`src/rtl/spi_pkg.sv`:
```
// rtl/spi_pkg.sv - shared types and defaults for the SPI transaction sequencer
package spi_pkg;

    localparam int ADDR_BITS_DEF = 7;
    localparam int DATA_BITS_DEF = 8;
    localparam logic RW_READ = 1'b1;

    typedef enum logic [2:0] {
        ST_IDLE,
        ST_GET_ADDR,
        ST_LATCH_ADDR,
        ST_READ_LOAD,
        ST_READ_SHIFT,
        ST_WRITE_SHIFT,
        ST_WRITE_COMMIT,
        ST_DONE
    } state_e;

    function automatic int max2(input int a, input int b);
        return (a > b) ? a : b;
    endfunction

endpackage

```
`src/rtl/spi_bit_counter.sv`:
```
// rtl/spi_bit_counter.sv - SCLK edge counter with clear, increment and terminal-count compare
module spi_bit_counter #(
    parameter int W = 4
) (
    input  logic         clk,
    input  logic         rst_n,
    input  logic         clr_i,
    input  logic         inc_i,
    input  logic [W-1:0] term_i,
    output logic         tc_o
);

    logic [W-1:0] cnt_q;
    logic [W-1:0] cnt_d;

    always_comb begin
        cnt_d = cnt_q;
        if (clr_i) begin
            cnt_d = '0;
        end else if (inc_i) begin
            cnt_d = cnt_q + 1'b1;
        end
    end

    always_ff @(posedge clk or negedge rst_n) begin
        if (!rst_n) begin
            cnt_q <= '0;
        end else begin
            cnt_q <= cnt_d;
        end
    end

    assign tc_o = (cnt_q == term_i);

endmodule

```
`src/rtl/spi_txn_fsm.sv`:
```
// rtl/spi_txn_fsm.sv - SPI slave transaction sequencer (address, rw bit, data phase)
// Optional sticky error flag when SPI_TXN_FSM_ERR_EN is defined.
module spi_txn_fsm
    import spi_pkg::*;
#(
    parameter int ADDR_BITS = ADDR_BITS_DEF,
    parameter int DATA_BITS = DATA_BITS_DEF
) (
    input  logic                 clk,
    input  logic                 rst_n,
    input  logic                 cs_n,
    input  logic                 sclk_rise,
    input  logic [DATA_BITS-1:0] shift_q,
    output logic                 addr_we,
    output logic                 sr_load,
    output logic                 dm_we,
    output logic                 miso_en,
    output logic                 busy
`ifdef SPI_TXN_FSM_ERR_EN
    ,
    output logic                 err
`endif
);

    localparam int CNT_W = $clog2(max2(ADDR_BITS + 1, DATA_BITS) + 1);
    localparam logic [CNT_W-1:0] ADDR_TC = CNT_W'(ADDR_BITS);
    localparam logic [CNT_W-1:0] DATA_TC = CNT_W'(DATA_BITS - 1);

    state_e state_q;
    state_e state_d;
    logic   cnt_clr;
    logic   cnt_inc;
    logic   cnt_tc;
    logic [CNT_W-1:0] cnt_term;

    // Upper bits feed the external address latch; only the rw bit is decoded here.
    logic unused_shift;
    assign unused_shift = ^shift_q[DATA_BITS-1:1];

    assign cnt_term = (state_q == ST_GET_ADDR) ? ADDR_TC : DATA_TC;

    spi_bit_counter #(.W(CNT_W)) u_bit_counter (
        .clk    (clk),
        .rst_n  (rst_n),
        .clr_i  (cnt_clr),
        .inc_i  (cnt_inc),
        .term_i (cnt_term),
        .tc_o   (cnt_tc)
    );

    always_comb begin
        state_d = state_q;
        cnt_clr = 1'b0;
        cnt_inc = 1'b0;
        addr_we = 1'b0;
        sr_load = 1'b0;
        dm_we   = 1'b0;
        miso_en = 1'b0;
        busy    = (state_q != ST_IDLE);
        case (state_q)
            ST_IDLE: begin
                if (!cs_n) begin
                    state_d = ST_GET_ADDR;
                    cnt_clr = 1'b1;
                end
            end
            ST_GET_ADDR: begin
                if (cs_n) begin
                    state_d = ST_IDLE;
                end else if (sclk_rise) begin
                    if (cnt_tc) state_d = ST_LATCH_ADDR;
                    else        cnt_inc = 1'b1;
                end
            end
            ST_LATCH_ADDR: begin
                addr_we = 1'b1;
                cnt_clr = 1'b1;
                if (cs_n)                      state_d = ST_IDLE;
                else if (shift_q[0] == RW_READ) state_d = ST_READ_LOAD;
                else                           state_d = ST_WRITE_SHIFT;
            end
            ST_READ_LOAD: begin
                sr_load = 1'b1;
                state_d = cs_n ? ST_IDLE : ST_READ_SHIFT;
            end
            ST_READ_SHIFT: begin
                miso_en = 1'b1;
                if (cs_n) begin
                    state_d = ST_IDLE;
                end else if (sclk_rise) begin
                    if (cnt_tc) state_d = ST_DONE;
                    else        cnt_inc = 1'b1;
                end
            end
            ST_WRITE_SHIFT: begin
                if (cs_n) begin
                    state_d = ST_IDLE;
                end else if (sclk_rise) begin
                    if (cnt_tc) state_d = ST_WRITE_COMMIT;
                    else        cnt_inc = 1'b1;
                end
            end
            ST_WRITE_COMMIT: begin
                dm_we   = 1'b1;
                state_d = cs_n ? ST_IDLE : ST_DONE;
            end
            ST_DONE: begin
                if (cs_n) state_d = ST_IDLE;
            end
            default: state_d = ST_IDLE;
        endcase
    end

    always_ff @(posedge clk or negedge rst_n) begin
        if (!rst_n) begin
            state_q <= ST_IDLE;
        end else begin
            state_q <= state_d;
        end
    end

`ifdef SPI_TXN_FSM_ERR_EN
    logic err_q;
    logic abort_ev;
    logic ignored_ev;

    // Deselect after DONE is normal completion, not an abort.
    assign abort_ev   = cs_n && (state_q != ST_IDLE) && (state_q != ST_DONE);
    assign ignored_ev = sclk_rise && ((state_q == ST_LATCH_ADDR) ||
                                      (state_q == ST_READ_LOAD)  ||
                                      (state_q == ST_WRITE_COMMIT));

    always_ff @(posedge clk or negedge rst_n) begin
        if (!rst_n) begin
            err_q <= 1'b0;
        end else if ((state_q == ST_IDLE) && !cs_n) begin
            err_q <= 1'b0;
        end else if (abort_ev || ignored_ev) begin
            err_q <= 1'b1;
        end
    end

    assign err = err_q;
`endif

endmodule

```
`config.mk`:
```
export PLATFORM = asap7
export DESIGN_NAME = spi_txn_fsm
export DESIGN_NICKNAME = d
export VERILOG_FILES = /design/src/rtl/spi_pkg.sv /design/src/rtl/spi_bit_counter.sv /design/src/rtl/spi_txn_fsm.sv
export SDC_FILE = /design/constraint.sdc
export NUM_CORES = 1
export LEC_CHECK = 0
export ABC_AREA = 1
export BUFFER_PORTS_ARGS = -buffer_cell BUFx2_ASAP7_75t_R
export CELL_PAD_IN_SITES_DETAIL_PLACEMENT = 1
export CELL_PAD_IN_SITES_GLOBAL_PLACEMENT = 1
export CORE_MARGIN = 1.2
export CORE_UTILIZATION = 38
export CORNER = TC
export CTS_CLUSTER_DIAMETER = 15
export DETAILED_ROUTE_END_ITERATION = 8
export GPL_TIMING_DRIVEN = 0
export PLACE_DENSITY_LB_ADDON = 0.1
export SLEW_MARGIN = 10
export SYNTH_ARGS = -nofsm -noshare
export SYNTH_HDL_FRONTEND = slang
export SYNTH_SLANG_ARGS = --single-unit
```
`constraint.sdc`:
```
# times in ps, capacitances in fF
create_clock -name clk -period 190 [get_ports clk]
set_input_delay 38 -clock clk [delete_from_list [all_inputs] [get_ports clk]]
set_output_delay 38 -clock clk [all_outputs]
set_load 1 [all_outputs]
```
After elaboration in Yosys (flattened, before gate mapping) --
Index checks and enable logic that the tools add are counted.
Storage, ports and cells: input bits 12, logic and storage cells 52, output and inout bits 5, bits in registers 7
Cells by class: reductions and logical operators 5, add/subtract/negate cells 1, eq/ne operators 16, mux-type cells 28
Operators by type and width (count):
- 3-bit 2-to-1 mux | 15
- 3-bit case mux with 8 select lines | 1
- 3-bit != test (second input constant) | 6
- 3-bit == test (second input constant) | 4
- 1-bit 2-to-1 mux | 9
- 4-bit 2-to-1 mux | 2
- 8-bit AND reduction | 1
- 3-bit by 2-bit == test with 1-bit output (second input constant) | 2
- 4-bit by 1-bit adder with 4-bit output (second input constant) | 1
- 4-bit by 3-bit == test with 1-bit output (second input constant) | 1
- 2-bit != test (second input constant) | 2
- 3-bit by 1-bit == test with 1-bit output (second input constant) | 1
- 3-bit zero test | 1
- 3-bit nonzero test | 1
- 3-bit OR reduction | 1
- 1-bit case mux with 2 select lines | 1
- 2-bit nonzero test | 1

Longest topological paths before layout --
Gate-level depths: netlist of the first run.
depth after elaboration 7, mapped depth 8, depth with buffers taken out 8

Modules after synthesis --
A second synthesis of the first run with hierarchy kept.
Unflattened totals: cells, all modules 77, area total of the unflattened synthesis 10.162 um^2
Modules (own cells, without submodules):
- spi_txn_fsm | seq. area each 1.137 um^2, area an instance 5.890 um^2, instances 1, cells each 47
- spi_bit_counter | seq. area each 1.516 um^2, area an instance 4.272 um^2, instances 1, cells each 30

Worst setup path before layout of the first run --
Ideal clock, no wire load.
kind reg2reg, from register state_q[2], to register state_q[2], setup time 23.8 ps, arrival time 191.5 ps, slack -25.2 ps, clock period less this slack 215.2 ps, data required time 166.2 ps, cell stages (with the launch flop) 8, path buffers 0, cell sequence DFFASRHQNx1 > NAND2x2 > NOR2x2 > INVx4 > AOI21x1 > INVx2 > NAND2x2 > OAI21x1
On the way: longest elaborated chain between the ends 3, elaborated cells on any way between the ends 18, classes of those cells 15 x eq/ne; 1 x mux; 2 x reduce/logical
RTL lines:
- from (decl) | RTL line spi_txn_fsm.sv:29 | state_e state_q;
- from (signal assigned) | RTL line spi_txn_fsm.sv:118 | state_q <= state_d;
- 3-bit == test, or another cell as far along | RTL line spi_txn_fsm.sv:60 | case (state_q)
- 3-bit != test (no line) / 2-bit != test (equally long branches)
- 8-bit AND reduction (no line)
Parallel ways exist; a longest one is shown, timed or not. A chain may end at the register's enable or synchronous reset.

Worst setup path in the final report of the first run --
from register state_q[2], to output port dm_we
On the way: longest elaborated chain between the ends 2
RTL lines:
- 3-bit == test | RTL line spi_txn_fsm.sv:60
- 1-bit 2-to-1 mux | RTL line spi_txn_fsm.sv:60
- to (decl) | RTL line spi_txn_fsm.sv:16 | output logic dm_we,
No other way between the ends.

==> results.json, run 1 <==
{
  "gp_congestion": 0.454,
  "grt_pass1_wl_um": 314,
  "slew_headroom_pct": 81.4,
  "final_util_pct": 55.6,
  "core_um2": 24.7,
  "drc": 0,
  "track_usage_pct": 4.18,
  "cpPeakStageDelay_ps": 61,
  "drive_gt1_share_pct": 47.1,
  "totalWireLength_um": 175,
  "syn_inst": 75,
  "yosys_warnings": 1,
  "final_cell_mix": "BUFx3, BUFx2, OAI21x1",
  "fmax_mhz": 4520,
  "total_power_mw": 0.345,
  "yosys.cell_types.count": 25,
  "numPortBuffers": 7,
  "failed_checks": "setup timing",
  "final_common_cell": "BUFx3",
  "drv_slew": 0,
  "ys_ff_latch": 7,
  "grt_max_degree": 11,
  "core.rowCount": 18,
  "firstDrtPassIters": 2,
  "die-area_um2": 56.7,
  "pre_cts_slack_ps": -39.8,
  "skew_ps": 2.00,
  "syn_area_per_cell_um2": 0.133,
  "clk_pin_slew_ps": 14,
  "avgRoutedWirePerCell_um": 1.25,
  "synth_area_um2": 10.0,
  "ios": 17,
  "outcome": "finished with violations",
  "die_w_um": 7.53,
  "nNetsFinal": 117,
  "clockBufferDepth": 2,
  "fillCellCount": 194,
  "final_antenna_net_count": 0,
  "multiInputGateArea_um2": 6.30,
  "async_flop_share_pct": 100,
  "cap_viol_max_count": 0,
  "ir_drop_uv": 8700,
  "grt_setup_unrepaired": "yes",
  "vias": 677,
  "insertedDiodeCount": 0,
  "hold_path.class": "primary input to async pin",
  "finalHoldViolations": 0,
  "crit_type": "flop to output port",
  "overflow": 0,
  "crit_fanout": 5,
  "viasPerCell": 4.84,
  "ys.flop_type": "DFFASRHQNx1",
  "dp_hpwl_um": 138,
  "placedCellCount": 124,
  "leakage_nw": 11.7,
  "cts_sinks": 7,
  "tritoncts": "built",
  "root_buffer": "BUFx2",
  "critPathRequiredTime_ps": 152,
  "crit_slowest_cell": "DFFASRHQNx1",
  "powerDensity_mw_per_mm2": 25200,
  "drtIter0Drc": 20,
  "ys_seq_area_share_pct": 26.5,
  "fin_cells": 140,
  "regArea_um2": 2.65,
  "die_h_um": 7.53,
  "htree_levels": 1,
  "initial_core_util_pct": 40.5,
  "period_needed_ps": 221,
  "crit_path_start_kind": "flop",
  "fin_crit_sh_pct": 117,
  "numCtsBuffers": 3,
  "clock_latency_ps": 36,
  "worstMarginPinSlew_ps": 59.5,
  "grt_pass1_vias": 723,
  "syn_to_final_growth_pct": 37.0,
  "setup_viol": 12,
  "worst_slack_ps": -31.4,
  "tns_ps": -273,
  "crit_chain": "BUFx6f > INVx4 > AND3x1 > BUFx2",
  "end_kind": "output port",
  "arrival_ps": 183
}
cells by family (layout without fill, tap and decap cells):
logic type	after synthesis	after routing	synth area share (%)
simple gates	31	31	35.1
compound gates	20	20	23.3
xor+xnor	2	2	3.21
flops	7	7	26.5
other cells	1	7	0.437
buf+inv	14	37	11.4
metrics by stage:
stage,area [µm²],hold WS [ps]
2_1_floorplan,10.3,16.8
3_3_place_gp,11.9,36.2
3_5_place_dp,11.9,36.4
4_1_cts,13.5,11.3
5_1_grt,13.7,10.9
6_report,13.7,11.1
registers in the layout (all words and copies together) (netlist names):
name,flops
state_q,3
u_bit_counter.cnt_q,4
critical path, delay by kind of cell, from the launching register on:
kind,cells,cell delay (ps)
buf+inv,3,58
flops,1,61
simple gates,1,26
routing by layer:
metal  wire length [µm]  GRT usage [%]
M2                   81           9.84
M3                   83           8.10
M4                    3          0.503
M5                    7           1.91
M6                    0              0
M7                    0              0
layout make-up:
| type | count | share of cell area, % |
|---|---|---|
| Sequential cell | 7 | 19.4 |
| Inverter | 10 | 4.26 |
| Tap cell | 36 | 7.66 |
| Tie cell | 7 | 2.23 |
| Buffer | 4 | 4.57 |
| Multi-Input combinational cell | 53 | 46.0 |
| Clock buffer | 4 | 2.13 |
| Timing Repair Buffer | 19 | 13.8 |
Yosys cell counts (2+ instances only):
master	number	area [µm²]
NAND3x1	4	0.642
AOI21x1	6	0.700
OAI21x1	9	1.05
NAND2x2	2	0.292
NAND2x1	6	0.525
NOR2x1	9	0.787
OA21x2	2	0.204
AND2x2	3	0.262
DFFASRHQNx1	7	2.65
INVx1	7	0.306
BUFx6f	2	0.292
NOR2x2	3	0.437
AND3x1	2	0.175
INVx2	2	0.117
power breakdown:
group / switching (mW) / leakage [nW] / internal (mW) / total (mW)
Clock: 0.0146 / 0.273 / 0.0211 / 0.0357
Sequential: 0.00845 / 1.04 / 0.0480 / 0.0564
Combinational: 0.132 / 10.4 / 0.121 / 0.253
what timing repair did:
item | in CTS | in global routing
setup endpoints to repair | 12 | 12
setup buffers | 9 | 2
hold buffers | 1 | 0
resized for setup | 10 | 1
pin swaps | 6 | 7
hold endpoints to repair | 7 | 0
worst paths after layout:
| kind | cells after the start | to | slack (ps) | start |
|---|---|---|---|---|
| hold / removal | 2 | u_bit_counter.cnt_q[0] | 11 | rst_n |
| max in group asynchronous | 2 | state_q[0] | 164 | rst_n |
| hold reg to reg | 1 | u_bit_counter.cnt_q[1] | 72 | u_bit_counter.cnt_q[1] |
| setup reg to reg | 8 | state_q[0] | -30 | state_q[2] |
| setup / recovery | 4 | dm_we | -31 | state_q[2] |
| min in group clk | 4 | state_q[0] | 35 | cs_n |
(Power assumes the default switching activity.)
==> inputs of run 2 (changes only) <==
--- a/config.mk
+++ b/config.mk
@@ -12,10 +12,11 @@
 export CORE_MARGIN = 1.2
 export CORE_UTILIZATION = 38
 export CORNER = TC
-export CTS_CLUSTER_DIAMETER = 15
+export CTS_CLUSTER_DIAMETER = 5
 export DETAILED_ROUTE_END_ITERATION = 8
 export GPL_TIMING_DRIVEN = 0
 export PLACE_DENSITY_LB_ADDON = 0.1
+export SETUP_SLACK_MARGIN = 15.0
 export SLEW_MARGIN = 10
 export SYNTH_ARGS = -nofsm -noshare
 export SYNTH_HDL_FRONTEND = slang
==> constraint.sdc (replaced) <==
# times in ps, capacitances in fF
create_clock -name clk -period 190 [get_ports clk]
set_input_delay 9.5 -clock clk [delete_from_list [all_inputs] [get_ports clk]]
set_output_delay 9.5 -clock clk [all_outputs]
set_load 1 [all_outputs]
==> run 2 against run 1 <==
The run still ends with setup timing unresolved. Global-route usage grew 0.15 points. Hold slack worse by 4.9 ps. Register-to-register slack gained 11 ps. Design area is 2.4% higher. Routed wire length is 3.4% higher. Sequential power decreased by 2%. First-iteration DRC count fell by 25%. Critical path depth rose by 4. Largest cell class unchanged. Highest routed layer unchanged.
==> results.json, run 2 (same netlist as run 1, synthesis figures left out) <==
{
  "outcome": "finished with violations",
  "failed_checks": "setup timing",
  "grt_use_m2_pct": 10.5,
  "crit_type": "flop to flop",
  "fmax_mhz": 4790,
  "track_usage_pct": 4.32,
  "crit_chain": "BUFx6f > NAND2x2 > NOR2x2 > INVx4 > AOI21x1 > INVx2 > NAND2x2 > OAI21x1",
  "totalWireLength_um": 181,
  "place_area_um2": 11.9,
  "p_sw_mw": 0.157,
  "use_m3_pct": 8.10,
  "cpPeakStageDelay_ps": 61,
  "initial_core_util_pct": 40.5,
  "worst_slack_ps": -18.7,
  "setup_viol": 12,
  "vias": 691,
  "clk_pin_slew_ps": 14,
  "min_path_cells": 4,
  "ir_drop_uv": 8680,
  "reg_top3": "u_bit_counter.cnt_q x4, state_q x3",
  "root_buffer": "BUFx2",
  "slew_headroom_pct": 86.1,
  "hold_path.class": "primary input to flop",
  "worst-path-stages": 8,
  "cp_top_family": "flip-flops",
  "avgRoutedWirePerCell_um": 1.26,
  "grt_util_m4_pct": 0.646,
  "clockBufferDepth": 2,
  "p_comb_share_pct": 74.2,
  "tritoncts": "built",
  "core.rowCount": 18,
  "core_um2": 24.7,
  "seq_power_share_pct": 15.6,
  "fin_crit_sh_pct": 110,
  "grt_setup_unrepaired": "yes",
  "grt_max_degree": 11,
  "drc": 0,
  "syn_to_final_growth_pct": 40.4,
  "nNetsFinal": 121,
  "final_area_um2": 14.0,
  "end_kind": "flop",
  "cts_sinks": 7,
  "ios": 17,
  "crit_slowest_cell": "DFFASRHQNx1",
  "multiInputGateArea_um2": 6.30,
  "overflow": 0,
  "arrival_ps": 228,
  "die-area_um2": 56.7,
  "numPortBuffers": 7,
  "clkPwrFrac_pct": 10.1,
  "largest_reg_flops": 4,
  "final_antenna_net_count": 0,
  "fillCellCount": 196,
  "gp_congestion": 0.454,
  "insertedDiodeCount": 0,
  "firstDrtPassIters": 2,
  "final_cell_mix": "BUFx3, BUFx2, NOR2x1, OAI21x1",
  "leakage_nw": 12.3,
  "skew_ps": 1.93,
  "busiest_layer": "M2",
  "drtIter0Drc": 15,
  "worstMarginPinSlew_ps": 44.6,
  "htree_levels": 1,
  "grt_pass1_vias": 722,
  "cap_viol_max_count": 0,
  "finalHoldViolations": 0,
  "drv_slew": 0,
  "powerDensity_mw_per_mm2": 25100,
  "drive_gt1_share_pct": 49.1,
  "critPathRequiredTime_ps": 209,
  "period_needed_ps": 209,
  "regArea_um2": 2.65,
  "die_w_um": 7.53,
  "switching_share_pct": 44.5,
  "p_int_mw": 0.195,
  "die_h_um": 7.53,
  "final_common_cell": "BUFx3",
  "grt_pass1_wl_um": 324,
  "cp_common_cell": "NAND2x2",
  "crit_buf_inv": 3,
  "ff2ff_path_depth": 8,
  "total_power_mw": 0.352,
  "crit_path_start_kind": "flop",
  "clock_latency_ps": 36,
  "viasPerCell": 4.80,
  "numCtsBuffers": 3,
  "final_util_pct": 56.9,
  "regMostFlops": "u_bit_counter.cnt_q",
  "crit_fanout": 5,
  "dp_hpwl_um": 138
}
-- run 2: cell count changes in the layout (fill, tap and decap cells not counted), sizes merged --
cell,delta
BUF,+4
-- run 2: per-stage QoR --
stage	setup slack [ps]	TNS [ps]	instances	hold WS (ps)
3_3_place_gp	-40.2	-204	124	7.67
2_1_floorplan	-23.8	-102	81	-11.7
5_1_grt	-27.6	-268	144	7.33
3_5_place_dp	-39.8	-209	124	7.88
6_report	-18.7	-167	144	6.17
4_1_cts	-20.8	-169	142	5.55
-- run 2: power by group through the flow --
stage          logic (mW)  clock network, mW  registers (mW)
2_1_floorplan       0.163                  0          0.0626
3_3_place_gp        0.184                  0          0.0644
3_5_place_dp        0.185                  0          0.0646
4_1_cts             0.248             0.0362          0.0548
5_1_grt             0.276             0.0383          0.0560
6_report            0.261             0.0357          0.0550
-- run 2: area by class of cell --
cell class	count	area share, %
inverters	10	4.26
clock buffers	4	2.08
well taps	36	7.48
plain buffers	4	4.47
repair buffers	23	15.8
multi-input cells	53	44.9
tie cells	7	2.18
flip-flops and latches	7	18.9
-- run 2: worst paths after layout --
kind,startpoint,end,slack [ps]
max,state_q[2],state_q[1],-19
min,cs_n,state_q[0],6
max reg2reg,state_q[2],state_q[1],-19
min reg2reg,u_bit_counter.cnt_q[2],u_bit_counter.cnt_q[2],81
max in group asynchronous,rst_n,state_q[0],161
min in group asynchronous,rst_n,u_bit_counter.cnt_q[0],14
-- run 2: timing repair --
item                                    CTS  global route
endpoints found under the setup margin   12            12
cloned                                    0             0
resized for setup                        12             2
hold endpoints to repair                  7             0
setup buffers                            11             2
pin swaps                                 8             8
hold buffers                              3             0
-- run 2: per-layer routing --
metal | up-vias | wire (µm)
M1 | 298 | -
M2 | 373 | 81
M3 | 14 | 87
M4 | 6 | 4
M5 | 0 | 6
M6 | 0 | 0
M7 | - | 0
-- run 2: worst reg2reg max path, delay by kind of cell, from the launching register on --
family                 cells  stage delay [ps]
DFF                        1               61
buffers and inverters      3               49
AOI/OAI and AO/OA          2               28
and+or+nand+nor            3               54
==> inputs of run 3 (changes only) <==
--- a/config.mk
+++ b/config.mk
@@ -9,13 +9,13 @@
 export BUFFER_PORTS_ARGS = -buffer_cell BUFx2_ASAP7_75t_R
 export CELL_PAD_IN_SITES_DETAIL_PLACEMENT = 1
 export CELL_PAD_IN_SITES_GLOBAL_PLACEMENT = 1
-export CORE_MARGIN = 1.2
 export CORE_UTILIZATION = 38
 export CORNER = TC
 export CTS_CLUSTER_DIAMETER = 5
 export DETAILED_ROUTE_END_ITERATION = 8
 export GPL_TIMING_DRIVEN = 0
 export PLACE_DENSITY_LB_ADDON = 0.1
+export REMOVE_ABC_BUFFERS = 1
 export SETUP_SLACK_MARGIN = 15.0
 export SLEW_MARGIN = 10
 export SYNTH_ARGS = -nofsm -noshare
==> run 3 against run 2 <==
The run still ends with setup timing unresolved. Flip-flop and latch count did not move. Sequential share of layout area rose by 0.55 points. Design area fell by 2.8%. Fmax fell by 2.9%. Global-route usage rose by 0.57 points. Routed wire length rose by 0.55%. Combinational power fell by 8.0%. Hold slack got worse by 0.65 ps. Clock skew fell by 0.21 ps. Critical path depth fell by 1. Cell count did not move.
==> results.json, run 3 (same netlist as run 1, synthesis figures left out) <==
{
  "pre_cts_slack_ps": -73.4,
  "clockBufferDepth": 2,
  "rrSetupSlack_ps": -25,
  "leakage_nw": 11.6,
  "regMostFlops": "u_bit_counter.cnt_q",
  "core.rowCount": 18,
  "ir_drop_uv": 6750,
  "die-area_um2": 50.8,
  "die_w_um": 7.13,
  "ff2ff_path_depth": 7,
  "drv_slew": 0,
  "track_usage_pct": 4.89,
  "vias": 710,
  "worst_slack_ps": -25.0,
  "die_h_um": 7.13,
  "regArea_um2": 2.65,
  "crit_slowest_cell": "DFFASRHQNx1",
  "gp_congestion": 0.461,
  "cpPeakStageDelay_ps": 75,
  "fmax_mhz": 4650,
  "totalWireLength_um": 182,
  "insertedDiodeCount": 0,
  "syn_to_final_growth_pct": 36.4,
  "finalHoldViolations": 0,
  "tritoncts": "built",
  "arrival_ps": 235,
  "numPortBuffers": 9,
  "htree_levels": 1,
  "final_util_pct": 55.3,
  "initial_core_util_pct": 40.5,
  "drc": 0,
  "p_comb_share_pct": 71.8,
  "reg_top3": "u_bit_counter.cnt_q x4, state_q x3",
  "cap_viol_max_count": 0,
  "final_common_cell": "BUFx3",
  "place_area_um2": 11.3,
  "total_power_mw": 0.335,
  "final_cell_mix": "BUFx3, BUFx2, OAI21x1",
  "crit_path_start_kind": "flop",
  "switching_share_pct": 46.1,
  "firstDrtPassIters": 2,
  "viasPerCell": 4.93,
  "numCtsBuffers": 3,
  "crit_end": "state_q[2]",
  "largest_reg_flops": 4,
  "powerDensity_mw_per_mm2": 24500,
  "clk_pin_slew_ps": 14,
  "critPathRequiredTime_ps": 210,
  "worstMarginPinSlew_ps": 55.3,
  "r2r-start": "state_q[2]",
  "overflow": 0,
  "avgRoutedWirePerCell_um": 1.26,
  "outcome": "finished with violations",
  "setup_viol": 12,
  "root_buffer": "BUFx2",
  "cts_sinks": 7,
  "crit_fanout": 6,
  "seq_power_share_pct": 17.4,
  "cp_common_cell": "NAND2x2",
  "failed_checks": "setup timing",
  "fillCellCount": 198,
  "final_area_um2": 13.6,
  "nNetsFinal": 121,
  "r2r-end": "state_q[2]",
  "drtIter0Drc": 3,
  "clkPwrFrac_pct": 10.8,
  "fin_crit_sh_pct": 113,
  "cp-startpoint": "state_q[2]",
  "end_kind": "flop",
  "p_int_mw": 0.180,
  "final_antenna_net_count": 0,
  "ios": 17,
  "core_um2": 24.7,
  "crit_chain": "NAND2x2 > NOR2x2 > INVx4 > AOI21x1 > INVx2 > NAND2x2 > OAI21x1",
  "grt_pass1_wl_um": 307,
  "skew_ps": 1.72,
  "drive_gt1_share_pct": 47.2,
  "p_sw_mw": 0.154,
  "clock_latency_ps": 37,
  "period_needed_ps": 215,
  "grt_setup_unrepaired": "yes",
  "multiInputGateArea_um2": 6.23,
  "grt_pass1_vias": 724,
  "dp_hpwl_um": 136,
  "slew_headroom_pct": 82.7,
  "crit_type": "flop to flop",
  "grt_max_degree": 11,
  "hold_ws_ps": 5.53,
  "hold_path.class": "primary input to flop"
}
==> run 3: cell count changes in the layout (fill, tap and decap cells not counted) <==
cell and delta:
BUFx6f -5, INVx4 +1, INVx5 -1, NOR2x1 -1, NAND2x2 -2, NOR2x2 +1
NAND2x1 +2, BUFx3 +4, BUFx2 +1, AO21x1 +1, AO21x2 -1
==> run 3: worst max-delay path, delay by kind of cell, from the launching register on <==
family	cells	cell delay, ps
AO/OA/AOI/OAI	2	26
flip-flops	1	75
AND/OR/NAND/NOR	3	70
buffers and inverters	2	25
==> run 3: layout make-up <==
| cell class | instances | area share, % |
|---|---|---|
| Multi-Input combinational cell | 53 | 45.6 |
| Timing Repair Buffer | 27 | 18.6 |
| Clock buffer | 4 | 2.14 |
| Tap cell | 36 | 7.69 |
| Sequential cell | 7 | 19.4 |
| Inverter | 10 | 4.27 |
| Tie cell | 7 | 2.24 |
==> run 3: power groups by stage <==
| stage | sequential (mW) | combinational [mW] | clock, mW |
|---|---|---|---|
| global placement | 0.0818 | 0.151 | 0 |
| CTS | 0.0578 | 0.213 | 0.0366 |
| finish | 0.0581 | 0.240 | 0.0362 |
| floorplan | 0.0770 | 0.131 | 0 |
| detailed placement | 0.0820 | 0.153 | 0 |
| global route | 0.0591 | 0.252 | 0.0386 |
==> run 3: through the flow <==
stage          setup TNS [ps]  instances
2_1_floorplan            -267         77
3_3_place_gp             -453        122
3_5_place_dp             -454        122
4_1_cts                  -191        138
5_1_grt                  -291        144
6_report                 -193        144
==> run 3: how the worst min path moves through the flow <==
stage                     startpoint    endpoint  slack (ps)  cells after the start
after floorplan                rst_n  state_q[0]         -12                      0
after global placement         rst_n  state_q[2]           8                      1
after detailed placement       rst_n  state_q[0]           8                      1
after CTS                 shift_q[0]  state_q[2]           6                      4
after global routing      shift_q[0]  state_q[2]           7                      4
final                     shift_q[0]  state_q[2]           6                      4
==> run 3: metal layers <==
layer / routed length (µm) / up-vias / global-route usage (%)
M1: - / 298 / -
M2: 79 / 382 / 11.1
M3: 86 / 20 / 8.93
M4: 6 / 10 / 0.662
M5: 9 / 0 / 3.38
M6: 0 / 0 / 0
M7: 0 / - / 0
==> run 3: repair_timing <==
action,CTS,global route
pin swaps,1,7
hold buffers,3,0
gates resized for setup,2,9
endpoints found under the setup margin,12,12
hold endpoints to repair,7,0
gates cloned,0,0
setup buffers,9,6
